===== src/rtl/alpha_seq_pkg.sv =====
// Shared types and constants for the ALPHA startup sequencer.
// Default order: seq3, seq2, i2c, then seq1 gated by button.
package alpha_seq_pkg;

  localparam logic [2:0] S_IDLE      = 3'd0;
  localparam logic [2:0] S_DELAY     = 3'd1;
  localparam logic [2:0] S_WAIT_GATE = 3'd2;
  localparam logic [2:0] S_FIRE      = 3'd3;
  localparam logic [2:0] S_DONE      = 3'd4;

  typedef enum logic [2:0] {
    ST_IDLE      = S_IDLE,
    ST_DELAY     = S_DELAY,
    ST_WAIT_GATE = S_WAIT_GATE,
    ST_FIRE      = S_FIRE,
    ST_DONE      = S_DONE
  } seq_state_t;

  localparam int DEF_NUM_STAGES      = 4;
  localparam int DEF_DELAY_WIDTH     = 27;
  localparam int DEF_WATCHDOG_CYCLES = 100_000_000;

  localparam logic [3:0] DEF_GATED_MASK = 4'b1000;

  localparam logic [26:0] DLY_SEQ3 = 27'd50_000_000;
  localparam logic [26:0] DLY_SEQ2 = 27'd25_000_000;
  localparam logic [26:0] DLY_I2C  = 27'd10_000_000;
  localparam logic [26:0] DLY_SEQ1 = 27'd1_000;

  localparam logic [4*27-1:0] DEF_STAGE_DELAY =
    {DLY_SEQ1, DLY_I2C, DLY_SEQ2, DLY_SEQ3};

  // Stage index width; a single stage still needs one bit.
  function automatic int idx_width(input int n);
    return (n > 1) ? $clog2(n) : 1;
  endfunction

endpackage


===== src/rtl/alpha_startup_sequencer_if.sv =====
// Control/status bundle of the startup sequencer.
// master drives commands, slave is the sequencer.
interface alpha_startup_sequencer_if
  import alpha_seq_pkg::*;
#(
  parameter int NUM_STAGES  = DEF_NUM_STAGES,
  parameter int DELAY_WIDTH = DEF_DELAY_WIDTH
);
  localparam int IW = idx_width(NUM_STAGES);

  logic                              start;
  logic                              abort;
  logic                              gate;
  logic [NUM_STAGES*DELAY_WIDTH-1:0] stage_delay;
  logic [NUM_STAGES-1:0]             stage_pulse;
  logic [NUM_STAGES-1:0]             stage_done;
  logic [IW-1:0]                     current_stage;
  logic                              busy;
  logic                              all_done;
  logic                              waiting_gate;
  logic                              timeout;

  modport master (
    output start, abort, gate, stage_delay,
    input  stage_pulse, stage_done, current_stage,
    input  busy, all_done, waiting_gate, timeout
  );

  modport slave (
    input  start, abort, gate, stage_delay,
    output stage_pulse, stage_done, current_stage,
    output busy, all_done, waiting_gate, timeout
  );
endinterface


===== src/rtl/seq_delay_counter.sv =====
// Loadable down-counter; holds at zero.
// Used for stage delays and the gate watchdog.
module seq_delay_counter #(
  parameter int WIDTH = 27
) (
  input  logic             clock,
  input  logic             reset,
  input  logic             load,
  input  logic             en,
  input  logic [WIDTH-1:0] value,
  output logic             zero
);
  logic [WIDTH-1:0] count;

  // load wins over decrement; stop at zero
  always_ff @(posedge clock or negedge reset) begin
    if (!reset) count <= '0;
    else if (load) count <= value;
    else if (en && count != '0) count <= count - 1'b1;
  end

  assign zero = (count == '0);
endmodule


===== src/rtl/alpha_startup_sequencer.sv =====
// N-stage power-up sequencer with per-stage delay and gate.
// Watchdog on gate wait: ALPHA_STARTUP_SEQUENCER_WATCHDOG_EN.
module alpha_startup_sequencer
  import alpha_seq_pkg::*;
#(
  parameter int NUM_STAGES  = DEF_NUM_STAGES,
  parameter int DELAY_WIDTH = DEF_DELAY_WIDTH,
  parameter logic [NUM_STAGES-1:0] GATED_MASK =
    NUM_STAGES'(DEF_GATED_MASK)
`ifdef ALPHA_STARTUP_SEQUENCER_WATCHDOG_EN
  , parameter int WATCHDOG_CYCLES = DEF_WATCHDOG_CYCLES
`endif
) (
  input  logic clock,
  input  logic reset,
  alpha_startup_sequencer_if.slave bus
);
  localparam int IW = idx_width(NUM_STAGES);
  localparam logic [IW-1:0] LAST = IW'(NUM_STAGES - 1);

  seq_state_t state, state_nx;
  logic [IW-1:0] idx, idx_nx;
  logic cnt_load, cnt_en, cnt_zero, clr;
  logic [DELAY_WIDTH-1:0] cnt_val;
  logic [NUM_STAGES-1:0] pulse_nx;
  logic [NUM_STAGES-1:0] pulse_q, done_q;
  logic busy_q, all_done_q, waiting_q;

`ifdef ALPHA_STARTUP_SEQUENCER_WATCHDOG_EN
  localparam int WD_W = $clog2(WATCHDOG_CYCLES + 1);
  logic wd_load, wd_en, wd_zero, wd_trip, timeout_q;
`endif

  // Delay of the stage being entered, sampled only on load
  assign cnt_val =
    bus.stage_delay[idx_nx*DELAY_WIDTH +: DELAY_WIDTH];

  seq_delay_counter #(.WIDTH(DELAY_WIDTH)) u_dly (
    .clock (clock),
    .reset (reset),
    .load  (cnt_load),
    .en    (cnt_en),
    .value (cnt_val),
    .zero  (cnt_zero)
  );

  // Next state; abort overrides everything else
  always_comb begin
    state_nx = state;
    idx_nx   = idx;
    cnt_load = 1'b0;
    cnt_en   = 1'b0;
    clr      = 1'b0;
`ifdef ALPHA_STARTUP_SEQUENCER_WATCHDOG_EN
    wd_trip  = 1'b0;
`endif
    unique case (state)
      ST_IDLE, ST_DONE: begin
        if (bus.start) begin
          clr      = 1'b1;
          idx_nx   = '0;
          cnt_load = 1'b1;
          state_nx = ST_DELAY;
        end
      end
      ST_DELAY: begin
        if (cnt_zero)
          state_nx = GATED_MASK[idx] ? ST_WAIT_GATE : ST_FIRE;
        else
          cnt_en = 1'b1;
      end
      ST_WAIT_GATE: begin
        if (bus.gate) state_nx = ST_FIRE;
`ifdef ALPHA_STARTUP_SEQUENCER_WATCHDOG_EN
        else if (wd_zero) begin
          state_nx = ST_IDLE;
          wd_trip  = 1'b1;
        end
`endif
      end
      ST_FIRE: begin
        if (idx == LAST) begin
          state_nx = ST_DONE;
        end else begin
          idx_nx   = idx + 1'b1;
          cnt_load = 1'b1;
          state_nx = ST_DELAY;
        end
      end
      default: state_nx = ST_IDLE;
    endcase
    if (bus.abort) begin
      state_nx = ST_IDLE;
      idx_nx   = idx;
      cnt_load = 1'b0;
      cnt_en   = 1'b0;
      clr      = 1'b0;
`ifdef ALPHA_STARTUP_SEQUENCER_WATCHDOG_EN
      wd_trip  = 1'b0;
`endif
    end
  end

  // Pulse lines up with the FIRE cycle of the current stage
  assign pulse_nx = (state_nx == ST_FIRE) ?
    (NUM_STAGES'(1) << idx_nx) : '0;

  // State, index and registered status outputs
  always_ff @(posedge clock or negedge reset) begin
    if (!reset) begin
      state      <= ST_IDLE;
      idx        <= '0;
      pulse_q    <= '0;
      done_q     <= '0;
      busy_q     <= 1'b0;
      all_done_q <= 1'b0;
      waiting_q  <= 1'b0;
    end else begin
      state      <= state_nx;
      idx        <= idx_nx;
      pulse_q    <= pulse_nx;
      done_q     <= clr ? '0 : (done_q | pulse_nx);
      busy_q     <= (state_nx == ST_DELAY) ||
                    (state_nx == ST_WAIT_GATE) ||
                    (state_nx == ST_FIRE);
      all_done_q <= (state_nx == ST_DONE);
      waiting_q  <= (state_nx == ST_WAIT_GATE);
    end
  end

`ifdef ALPHA_STARTUP_SEQUENCER_WATCHDOG_EN
  assign wd_load = (state_nx == ST_WAIT_GATE) &&
                   (state != ST_WAIT_GATE);
  assign wd_en   = (state == ST_WAIT_GATE);

  seq_delay_counter #(.WIDTH(WD_W)) u_wd (
    .clock (clock),
    .reset (reset),
    .load  (wd_load),
    .en    (wd_en),
    .value (WD_W'(WATCHDOG_CYCLES - 1)),
    .zero  (wd_zero)
  );

  // Sticky timeout, cleared by the next start
  always_ff @(posedge clock or negedge reset) begin
    if (!reset) timeout_q <= 1'b0;
    else if (clr) timeout_q <= 1'b0;
    else if (wd_trip) timeout_q <= 1'b1;
  end

  assign bus.timeout = timeout_q;
`else
  assign bus.timeout = 1'b0;
`endif

  assign bus.stage_pulse   = pulse_q;
  assign bus.stage_done    = done_q;
  assign bus.current_stage = idx;
  assign bus.busy          = busy_q;
  assign bus.all_done      = all_done_q;
  assign bus.waiting_gate  = waiting_q;
endmodule


===== src/flat_wrapper.sv =====
// flat-port wrapper written by rule: the top's interface ports become plain ports
module alpha_startup_sequencer_flat import alpha_seq_pkg::*;
#(
  parameter int NUM_STAGES  = DEF_NUM_STAGES,
  parameter int DELAY_WIDTH = DEF_DELAY_WIDTH,
  parameter logic [NUM_STAGES-1:0] GATED_MASK =
    NUM_STAGES'(DEF_GATED_MASK)

)
  (clock, reset, bus_start, bus_abort, bus_gate, bus_stage_delay, bus_stage_pulse, bus_stage_done, bus_current_stage, bus_busy, bus_all_done, bus_waiting_gate, bus_timeout);
  alpha_startup_sequencer_if #(.NUM_STAGES(NUM_STAGES), .DELAY_WIDTH(DELAY_WIDTH)) bus_i ();
  input  logic clock;
  input  logic reset;
  input wire logic [$bits(bus_i.start)-1:0] bus_start;
  input wire logic [$bits(bus_i.abort)-1:0] bus_abort;
  input wire logic [$bits(bus_i.gate)-1:0] bus_gate;
  input wire logic [$bits(bus_i.stage_delay)-1:0] bus_stage_delay;
  output wire logic [$bits(bus_i.stage_pulse)-1:0] bus_stage_pulse;
  output wire logic [$bits(bus_i.stage_done)-1:0] bus_stage_done;
  output wire logic [$bits(bus_i.current_stage)-1:0] bus_current_stage;
  output wire logic [$bits(bus_i.busy)-1:0] bus_busy;
  output wire logic [$bits(bus_i.all_done)-1:0] bus_all_done;
  output wire logic [$bits(bus_i.waiting_gate)-1:0] bus_waiting_gate;
  output wire logic [$bits(bus_i.timeout)-1:0] bus_timeout;
  assign bus_i.start = bus_start;
  assign bus_i.abort = bus_abort;
  assign bus_i.gate = bus_gate;
  assign bus_i.stage_delay = bus_stage_delay;
  assign bus_stage_pulse = bus_i.stage_pulse;
  assign bus_stage_done = bus_i.stage_done;
  assign bus_current_stage = bus_i.current_stage;
  assign bus_busy = bus_i.busy;
  assign bus_all_done = bus_i.all_done;
  assign bus_waiting_gate = bus_i.waiting_gate;
  assign bus_timeout = bus_i.timeout;
  alpha_startup_sequencer #(.NUM_STAGES(NUM_STAGES), .DELAY_WIDTH(DELAY_WIDTH), .GATED_MASK(GATED_MASK)) u_core (.clock(clock), .reset(reset), .bus(bus_i));
endmodule

===== config.mk =====
export PLATFORM = ihp-sg13g2
export DESIGN_NAME = alpha_startup_sequencer_flat
export DESIGN_NICKNAME = d
export VERILOG_FILES = /design/src/rtl/alpha_seq_pkg.sv /design/src/rtl/alpha_startup_sequencer_if.sv /design/src/rtl/seq_delay_counter.sv /design/src/rtl/alpha_startup_sequencer.sv /design/src/flat_wrapper.sv
export SDC_FILE = /design/constraint.sdc
export NUM_CORES = 1
export LEC_CHECK = 0
export BUFFER_PORTS_ARGS = -buffer_cell sg13g2_buf_4
export CAP_MARGIN = 25
export CORE_MARGIN = 20
export CORE_UTILIZATION = 52
export CTS_BUF_LIST = sg13g2_buf_8
export CTS_CLUSTER_SIZE = 5
export DETAILED_ROUTE_END_ITERATION = 12
export GPL_ROUTABILITY_DRIVEN = 0
export PLACE_DENSITY_LB_ADDON = 0.3
export SYNTH_ARGS = -nofsm -noshare
export SYNTH_HDL_FRONTEND = slang
export SYNTH_SLANG_ARGS = --single-unit

===== constraint.sdc =====
create_clock -name clock -period 2.3 [get_ports clock]
set_clock_uncertainty 0.2 [all_clocks]
set_input_delay 0.46 -clock clock [delete_from_list [all_inputs] [get_ports clock]]
set_output_delay 0.46 -clock clock [all_outputs]
set_load 0.01 [all_outputs]

==> results of run 1 <==
## flip-flops by register name, summed over array words and instances (netlist names)
register	count
u_core.bus.stage_pulse	4
u_core.state	2
u_core.u_dly.count	27
u_core.bus.all_done	1
u_core.bus.stage_done	4
u_core.bus.current_stage	2
u_core.bus.busy	1
u_core.bus.waiting_gate	1
## layout by cell type (no fill, tap or decap), drive strengths merged
cell type,count
and3,4
buf,163
nor4,11
mux2,8
nand4,6
a21oi,18
o21ai,23
a221oi,5
dfrbpq,42
a22oi,3
and4,3
or2,5
nand2,30
a21o,8
tielo,1
nand3b,3
nand3,17
xnor2,3
and2,5
mux4,24
inv,21
nor2,30
or4,1
nor2b,9
xor2,1
nor3,15
nand2b,4
## critical path: stages
cell and delay (ps):
buf_4 100, or2_1 140, or2_1 160, and3_1 280, buf_1 240, mux2_1 220
a221oi_1 160, a221oi_1 60
## layout make-up
| type | count | area, sq um |
|---|---|---|
| multi-input combinational | 236 | 3030 |
| fill | 416 | 2400 |
| timing repair buffer | 154 | 2090 |
| sequential | 42 | 2060 |
| clock buffer | 9 | 212 |
| inverter | 15 | 81.6 |
| clock inverter | 6 | 32.7 |
| tie | 1 | 7.26 |
## cells by family after synthesis
kind of cell / share of synthesized area
other: 0.00136
DFF: 0.385
muxes: 0.199
buffers and inverters: 0.0459
and+or+nand+nor: 0.249
AOI/OAI and AO/OA: 0.108
xor gates and xnor gates: 0.0109
## final timing paths
path / startpoint / endpoint / slack (ps) / depth (start not counted)
max: bus_abort / u_core.u_dly.count[8] / 330 / 8
min in group asynchronous: reset / u_core.bus.all_done / 310 / 1
min reg2reg: u_core.u_dly.count[26] / u_core.u_dly.count[26] / 110 / 2
min: u_core.u_dly.count[26] / u_core.u_dly.count[26] / 110 / 2
max in group asynchronous: reset / u_core.state[0] / 1100 / 3
max reg2reg: u_core.bus.all_done / u_core.u_dly.count[8] / 350 / 7
## through the flow
| stage | utilization | setup WS (ps) |
|---|---|---|
| 6_report | 0.758 | 335 |
| 3_5_place_dp | 0.734 | 162 |
| 4_1_cts | 0.758 | 349 |
| 3_3_place_gp | 0.734 | 239 |
| 2_1_floorplan | - | 495 |
| 5_1_grt | 0.758 | 245 |
## synth_stat cells
master | count | area, sq um
xnor2_1 | 3 | 43.5
a22oi_1 | 3 | 32.5
nor2b_1 | 9 | 81.6
and4_1 | 3 | 43.5
inv_1 | 15 | 81.6
nand3_1 | 17 | 154
buf_4 | 2 | 29.0
tielo | 1 | 7.26
nand2b_1 | 4 | 36.3
and3_1 | 3 | 38.1
xor2_1 | 1 | 14.5
nand3b_1 | 3 | 38.1
a221oi_1 | 5 | 72.6
buf_1 | 14 | 102
mux4_1 | 24 | 914
or4_1 | 1 | 14.5
nand2_1 | 30 | 218
nor4_2 | 6 | 131
dfrbpq_1 | 42 | 2060
buf_8 | 1 | 23.6
or2_1 | 5 | 45.4
nor3_1 | 15 | 136
and3_2 | 1 | 12.7
mux2_1 | 8 | 145
nand4_1 | 6 | 65.3
and2_1 | 5 | 45.4
nor2_1 | 30 | 218
nor4_1 | 5 | 54.4
a21oi_1 | 18 | 163
buf_2 | 1 | 9.07
a21o_1 | 8 | 102
o21ai_1 | 23 | 209
## metal layers
layer,vias to the layer above,GRT usage,part of all wire
Metal1,1505,-,-
Metal4,0,0,0.028
Metal5,-,0,0
Metal3,59,0.146,0.44
Metal2,1300,0.239,0.54
## power groups by stage
| stage | sequential [mW] | clock, mW | combinational, mW |
|---|---|---|---|
| floorplan | 1.18 | 0 | 0.231 |
| global placement | 1.19 | 0 | 0.400 |
| detailed placement | 1.19 | 0 | 0.413 |
| CTS | 1.19 | 0.500 | 0.415 |
| global route | 1.19 | 0.532 | 0.451 |
| finish | 1.19 | 0.495 | 0.414 |
==> flow_summary.yaml, run 1 <==
timing:
  rsz0062_at_grt: "no"
  drv_slew: 0
  worst_pin_slew_ps: 375
  hold_slack_ps: 109
  setup_viol: 0
  period_needed_ps: 1970
  fmaxAchievable_ghz: 0.509
  drv_fanout: 0
  fin_tns_setup_ps: 0
  finalHoldViolCount: 0
  period_share: 0.855
  maxSlewHeadroom: 0.850
cts:
  numClockSinks: 42
  htreeDepth: 3
  clk_latency_ps: 170
  cts_setup_buffers: 0
  path_clk_slew_ps: 30
  clk_path_buf_depth: 2
  cts_resized: 0
  root_buffer: "buf_8"
  cts-hold-fix-buffers: 0
  cts_tree: "done"
  cts-buffers-inserted: 9
grt:
  grt_max_degree: 9
  grt.overflow.total: 0
  grt_pass1_wl_mm: 20.7
  grt_pass1_vias: 3068
  antenna_found_initial: 0
  grtUsageTotal: 0.0933
placement:
  placedCellCount: 448
  placedInstanceArea_sq_um: 7270
  portBuffers: 125
  post-dp-hpwl_mm: 11.4
routing:
  finalWirelength_mm: 13.5
  first_pass_iters: 4
  route.metal3.wl_mm: 5.87
  via_per_inst: 6.19
  wl_metal2_mm: 7.23
  drtIter0Drc: 205
  vias: 2864
  ant_nets: 0
  routedWlPerCell_microns: 29.1
  drc: 0
  wl_metal4_microns: 376
floorplan:
  design.die.area_sq_um: 20000
  io-pin-count: 127
  die_x_microns: 141
  tap_cells: 0
  start_util: 0.539
  rows: 26
  core_sq_um: 9910
  die_h_microns: 141
pwr:
  pwr-share-clk: 0.236
  power_leakage_nw: 218
  powerDensity_nw_per_um2: 279
  pwr-share-comb: 0.197
  peakVddDrop_mv: 4.90
  swShare: 0.209
  p_sw_mw: 0.438
  power_mw: 2.10
  internal-power_mw: 1.66
  seqPwrFrac: 0.566
finish:
  fin_cells: 463
  area_delta_synth_final_pct: 40.7
  nNetsFinal: 572
  drive_above_1_share: 0.326
  final_cell_area_sq_um: 7510
  diodes: 0
synth:
  synth_cell_types: 32
  yosysWarningCount: 1
  syn_inst: 312
  ys_ff_latch: 42
  syn_area_per_cell_sq_um: 17.1
  yosysSeqAreaShare: 0.385
  netlist_area_sq_um: 5340
  synth_fp_nets: 425
critical_path:
  crit_required_ps: 2140
  endpoint_kind: "flip-flop"
  path_class: "in -> reg"
  cp_max_fo: 8
  cp.arrival_ps: 1810
  start_kind: "input pin"
worst_hold_path:
  hp-class: "reg -> reg"
flow_run:
  cap_violations: 0
outcome:
  outcome: "finished, final reports clean"
Note: power is estimated with default switching activity, not from simulation.
==> run 2: changes to the inputs <==
--- a/config.mk
+++ b/config.mk
@@ -8,11 +8,11 @@
 export BUFFER_PORTS_ARGS = -buffer_cell sg13g2_buf_4
 export CAP_MARGIN = 25
 export CORE_MARGIN = 20
-export CORE_UTILIZATION = 52
-export CTS_BUF_LIST = sg13g2_buf_8
+export CORE_UTILIZATION = 51
 export CTS_CLUSTER_SIZE = 5
 export DETAILED_ROUTE_END_ITERATION = 12
 export GPL_ROUTABILITY_DRIVEN = 0
+export MAX_ROUTING_LAYER = Metal4
 export PLACE_DENSITY_LB_ADDON = 0.3
 export SYNTH_ARGS = -nofsm -noshare
 export SYNTH_HDL_FRONTEND = slang
==> flow_summary.yaml, run 2 (synthesized netlist as in run 1, its figures left out) <==
outcome:
  outcome: "finished, final reports clean"
cts:
  htreeDepth: 3
  cts_setup_buffers: 0
  cts-hold-fix-buffers: 0
  root_buffer: "buf_4"
  cts-buffers-inserted: 9
  cts_tree: "done"
  numClockSinks: 42
  path_clk_slew_ps: 50
  clk_path_buf_depth: 2
  clk_latency_ps: 230
  cts_resized: 0
grt:
  grt_pass1_vias: 3124
  antenna_found_initial: 0
  grtUsageTotal: 0.134
  grt_pass1_wl_mm: 21.5
  grt.overflow.total: 0
  grt_max_degree: 9
timing:
  period_needed_ps: 1980
  setup_viol: 0
  finalHoldViolCount: 0
  fmaxAchievable_ghz: 0.505
  hold_slack_ps: 115
  fin_tns_setup_ps: 0
  drv_fanout: 0
  period_share: 0.861
  maxSlewHeadroom: 0.840
  timing.final.ws_setup_ps: 319
  drv_slew: 0
  worst_pin_slew_ps: 400
  rsz0062_at_grt: "no"
routing:
  vias: 3003
  drtIter0Drc: 203
  via_per_inst: 6.42
  drc: 0
  routedWlPerCell_microns: 30.7
  finalWirelength_mm: 14.4
  first_pass_iters: 5
  ant_nets: 0
worst_hold_path:
  hp-class: "reg -> reg"
  whs_path_depth: 2
  min_from: "u_core.u_dly.count[7]"
  min_to: "u_core.u_dly.count[7]"
pwr:
  p_sw_mw: 0.416
  pwr-share-comb: 0.217
  powerDensity_nw_per_um2: 260
  power_leakage_nw: 222
  seqPwrFrac: 0.616
  pwr-share-clk: 0.167
  power_mw: 1.93
  swShare: 0.216
  internal-power_mw: 1.51
  peakVddDrop_mv: 6.05
finish:
  fin_cells: 468
  drive_above_1_share: 0.308
  fill_cells: 452
  fin_util: 0.741
  nNetsFinal: 577
  layout_commonest_cell: "buf_4"
  final_cell_area_sq_um: 7410
  area_delta_synth_final_pct: 38.8
  largest_reg_flops: 27
  most-common-layout-cells: "buf_4, dfrbpq_1, buf_1"
  diodes: 0
  top_register: "u_core.u_dly.count"
critical_path:
  r2r_cells: 7
  path_class: "reg -> reg"
  cp.arrival_ps: 1890
  reg2reg_setup_slack_ps: 320
  cp_max_fo: 8
  r2r_start: "u_core.bus.all_done"
  reg2reg_to: "u_core.u_dly.count[4]"
  endpoint_kind: "flip-flop"
  start_kind: "flip-flop"
  crit_required_ps: 2210
placement:
  placedInstanceArea_sq_um: 7250
  post-dp-hpwl_mm: 12.3
  placedCellCount: 453
  portBuffers: 125
  dp_slack_ps: 174
floorplan:
  rows: 26
  start_util: 0.534
  io-pin-count: 127
  die_h_microns: 142
  die_x_microns: 142
  design.die.area_sq_um: 20300
  core_sq_um: 10000
  tap_cells: 0
flow_run:
  cap_violations: 0
run 2: changes by cell type in the layout (fill, tap and decap cells not counted), sizes merged:
cell	previous run	this run
buf	163	168
run 2: how the worst max path moves through the flow:
stage / start / endpoint / slack (ps) / cells past startpoint
after floorplan: bus_abort / u_core.u_dly.count[8] / 500 / 8
after global placement: bus_abort / u_core.bus.stage_done[2] / 270 / 9
after detailed placement: bus_abort / u_core.bus.stage_done[2] / 170 / 9
after CTS: u_core.bus.all_done / u_core.bus.stage_done[2] / 340 / 8
after global routing: u_core.bus.all_done / u_core.bus.stage_done[3] / 210 / 8
final: u_core.bus.all_done / u_core.u_dly.count[4] / 320 / 7
run 2: per-layer routing:
metal / vias to the layer above / routed length [microns] / share of wire / global-route usage
Metal5: - / 0 / 0 / -
Metal4: 0 / 585 / 0.041 / 0.00164
Metal3: 85 / 5670 / 0.39 / 0.136
Metal2: 1403 / 8130 / 0.57 / 0.265
Metal1: 1515 / - / - / -
run 2: area by class of cell:
| cell class | instances | area [sq um] | share of cell area |
|---|---|---|---|
| timing repair buffer | 159 | 2070 | 0.280 |
| clock inverter | 6 | 32.7 | 0.00441 |
| multi-input combinational | 236 | 3030 | 0.409 |
| inverter | 15 | 81.6 | 0.0110 |
| clock buffer | 9 | 131 | 0.0176 |
| tie | 1 | 7.26 | 0.000979 |
| sequential | 42 | 2060 | 0.278 |
run 2: power groups by stage:
stage          registers, mW  clock network [mW]  logic (mW)
2_1_floorplan           1.18                   0       0.231
3_3_place_gp            1.19                   0       0.400
3_5_place_dp            1.20                   0       0.415
4_1_cts                 1.19               0.324       0.417
5_1_grt                 1.20               0.354       0.455
6_report                1.19               0.321       0.419
run 2: worst max-delay path, cell delays in order, from the launching register on:
cell	delay [ps]
dfrbpq_1	260
nand3b_1	270
o21ai_1	150
and3_1	230
buf_1	280
mux2_1	230
a221oi_1	160
o21ai_1	90
==> run 3: changes to the inputs <==
--- a/config.mk
+++ b/config.mk
@@ -5,10 +5,12 @@
 export SDC_FILE = /design/constraint.sdc
 export NUM_CORES = 1
 export LEC_CHECK = 0
+export ABC_AREA = 1
 export BUFFER_PORTS_ARGS = -buffer_cell sg13g2_buf_4
 export CAP_MARGIN = 25
 export CORE_MARGIN = 20
-export CORE_UTILIZATION = 51
+export CORE_UTILIZATION = 52
+export CTS_BUF_LIST = sg13g2_buf_8
 export CTS_CLUSTER_SIZE = 5
 export DETAILED_ROUTE_END_ITERATION = 12
 export GPL_ROUTABILITY_DRIVEN = 0
==> constraint.sdc (replaced) <==
create_clock -name clock -period 2.1 [get_ports clock]
set_clock_uncertainty 0.2 [all_clocks]
set_input_delay 0.42 -clock clock [delete_from_list [all_inputs] [get_ports clock]]
set_output_delay 0.42 -clock clock [all_outputs]
set_load 0.01 [all_outputs]
==> flow_summary.yaml, run 3 <==
outcome:
  outcome: "finished, final reports clean"
timing:
  drv_slew: 0
  fmaxAchievable_ghz: 0.507
  maxSlewHeadroom: 0.888
  rsz0062_at_grt: "no"
  hold_slack_ps: 101
  finalHoldViolCount: 0
  fin_tns_setup_ps: 0
  drv_fanout: 0
  period_share: 0.939
  period_needed_ps: 1970
  setup_viol: 0
  worst_pin_slew_ps: 281
routing:
  via_per_inst: 6.01
  routedWlPerCell_microns: 26.3
  ant_nets: 0
  first_pass_iters: 4
  vias: 3540
  finalWirelength_mm: 15.5
  drc: 0
  drtIter0Drc: 286
floorplan:
  design.die.area_sq_um: 19700
  die_x_microns: 140
  die_h_microns: 140
  tap_cells: 0
  start_util: 0.555
  rows: 25
  io-pin-count: 127
  core_sq_um: 9430
synth:
  synth-simple-area-share: 0.304
  syn_area_per_cell_sq_um: 12.8
  netlist_area_sq_um: 5240
  muxShareOfSynthArea: 0.00693
  synth_compound_area_frac: 0.204
  yosysTopAreaCell: "dfrbpq_1"
  netlist_top_cells_area: "dfrbpq_1, nand2_1, a21oi_1"
  syn_inst: 409
  ys_ff_latch: 42
  synth_ff_type: "dfrbpq_1"
  yosysSeqAreaShare: 0.393
  synth_cell_types: 30
  synth-xor-area-share: 0.00554
  synth_fp_nets: 522
  synth.most_common_cell: "nand2_1"
  synth_comb_area_leader: "simple AND/OR/NAND/NOR gates"
  synth_top_area_share: 0.393
  yosysWarningCount: 1
  synth_common_cells: "nand2_1, inv_1, dfrbpq_1"
cts:
  cts-hold-fix-buffers: 0
  path_clk_slew_ps: 30
  htreeDepth: 3
  cts-buffers-inserted: 9
  clk_latency_ps: 170
  root_buffer: "buf_8"
  cts_tree: "done"
  numClockSinks: 42
  clk_path_buf_depth: 2
grt:
  grt_pass1_wl_mm: 23.5
  grtUsageTotal: 0.148
  antenna_found_initial: 0
  grt_pass1_vias: 3466
  grt.overflow.total: 0
  grt_max_degree: 9
critical_path:
  critPathSlowestCell: "dfrbpq_1"
  crit_required_ps: 1940
  cp_max_fo: 8
  r2r_cells: 14
  cp-startpoint: "u_core.u_dly.count[0]"
  max_stage_delay_ps: 210
  cp.arrival_ps: 1810
  path_class: "reg -> reg"
  cp-endpoint: "u_core.u_dly.count[3]"
  endpoint_kind: "flip-flop"
  start_kind: "flip-flop"
  crit_path_cell_trace: "nor2_2, nand4_1, buf_2, nor3_2, nand3_1, nor3_2, nand3_1, nand2_1, nand2_2, nand2_2, inv_4, buf_2, buf_2, o21ai_1"
  r2r_start: "u_core.u_dly.count[0]"
  reg2reg_setup_slack_ps: 130
  worst_path_most_repeated_cell: "buf_2"
  reg2reg_to: "u_core.u_dly.count[3]"
finish:
  top_register: "u_core.u_dly.count"
  fin_cells: 589
  area_delta_synth_final_pct: 45.1
  fin_util: 0.806
  drive_above_1_share: 0.265
  diodes: 0
  layout_commonest_cell: "buf_4"
  largest_reg_flops: 27
  most-common-layout-cells: "buf_4, nand2_1, inv_1"
  nNetsFinal: 698
placement:
  placedCellCount: 570
  portBuffers: 125
  post-dp-hpwl_mm: 12.8
worst_hold_path:
  hp-class: "reg -> reg"
pwr:
  pwr-share-comb: 0.233
  seqPwrFrac: 0.555
  power_leakage_nw: 174
  peakVddDrop_mv: 4.41
  pwr-share-clk: 0.212
  internal-power_mw: 1.95
  p_sw_mw: 0.608
  powerDensity_nw_per_um2: 336
  power_mw: 2.56
  swShare: 0.238
flow_run:
  cap_violations: 0
## run 3: repair_timing
action                     CTS  global route
setup buffers                0             4
setup endpoints to repair    0            26
gates resized for setup      0             0
## run 3: layer usage
metal / share of wire / wire, microns / GRT usage
Metal5: 0 / 0 / -
Metal2: 0.53 / 8180 / 0.281
Metal4: 0.044 / 685 / 0
Metal3: 0.43 / 6650 / 0.160
## run 3: how the worst min path moves through the flow
stage                                   startpoint                        to  slack, ps  cells past startpoint
final                       u_core.u_dly.count[25]    u_core.u_dly.count[25]        100                      2
after global routing        u_core.u_dly.count[25]    u_core.u_dly.count[25]        110                      2
after CTS                   u_core.u_dly.count[25]    u_core.u_dly.count[25]        100                      2
after detailed placement  u_core.bus.stage_done[2]  u_core.bus.stage_done[2]         90                      2
after global placement    u_core.bus.stage_done[2]  u_core.bus.stage_done[2]         90                      2
after floorplan             u_core.u_dly.count[25]    u_core.u_dly.count[25]         80                      2
## run 3: area by class of cell
cell class,count,area (sq um)
clock inverter,6,32.7
timing repair buffer,183,2290
tie,1,7.26
fill,424,1830
sequential,42,2060
multi-input combinational,298,2730
inverter,50,278
clock buffer,9,212
## run 3: metrics by stage
stage               area (sq um)  setup slack (ps)
global route                7600              2.57
finish                      7600               129
floorplan                   5240               256
CTS                         7560              56.1
detailed placement          7320              20.8
global placement            7320              88.1
## run 3: power groups by stage
stage	registers (mW)	logic, mW	clock network [mW]
finish	1.42	0.596	0.541
global route	1.43	0.653	0.574
CTS	1.42	0.576	0.544
detailed placement	1.42	0.572	0
global placement	1.42	0.543	0
floorplan	1.40	0.360	0
## run 3: critical path, delay by kind of cell (launching register included)
kind / cells / cell delay, ps
flops: 1 / 210
compound gates: 1 / 100
simple gates: 9 / 940
buf+inv: 4 / 390
## run 3: logic make-up (layout without fill, tap and decap cells)
| family | Yosys count | in the layout |
|---|---|---|
| xor gates and xnor gates | 2 | 2 |
| AOI/OAI and AO/OA | 106 | 106 |
| other | 1 | 1 |
| and+or+nand+nor | 188 | 188 |
| DFF | 42 | 42 |
| buffers and inverters | 68 | 248 |
| muxes | 2 | 2 |
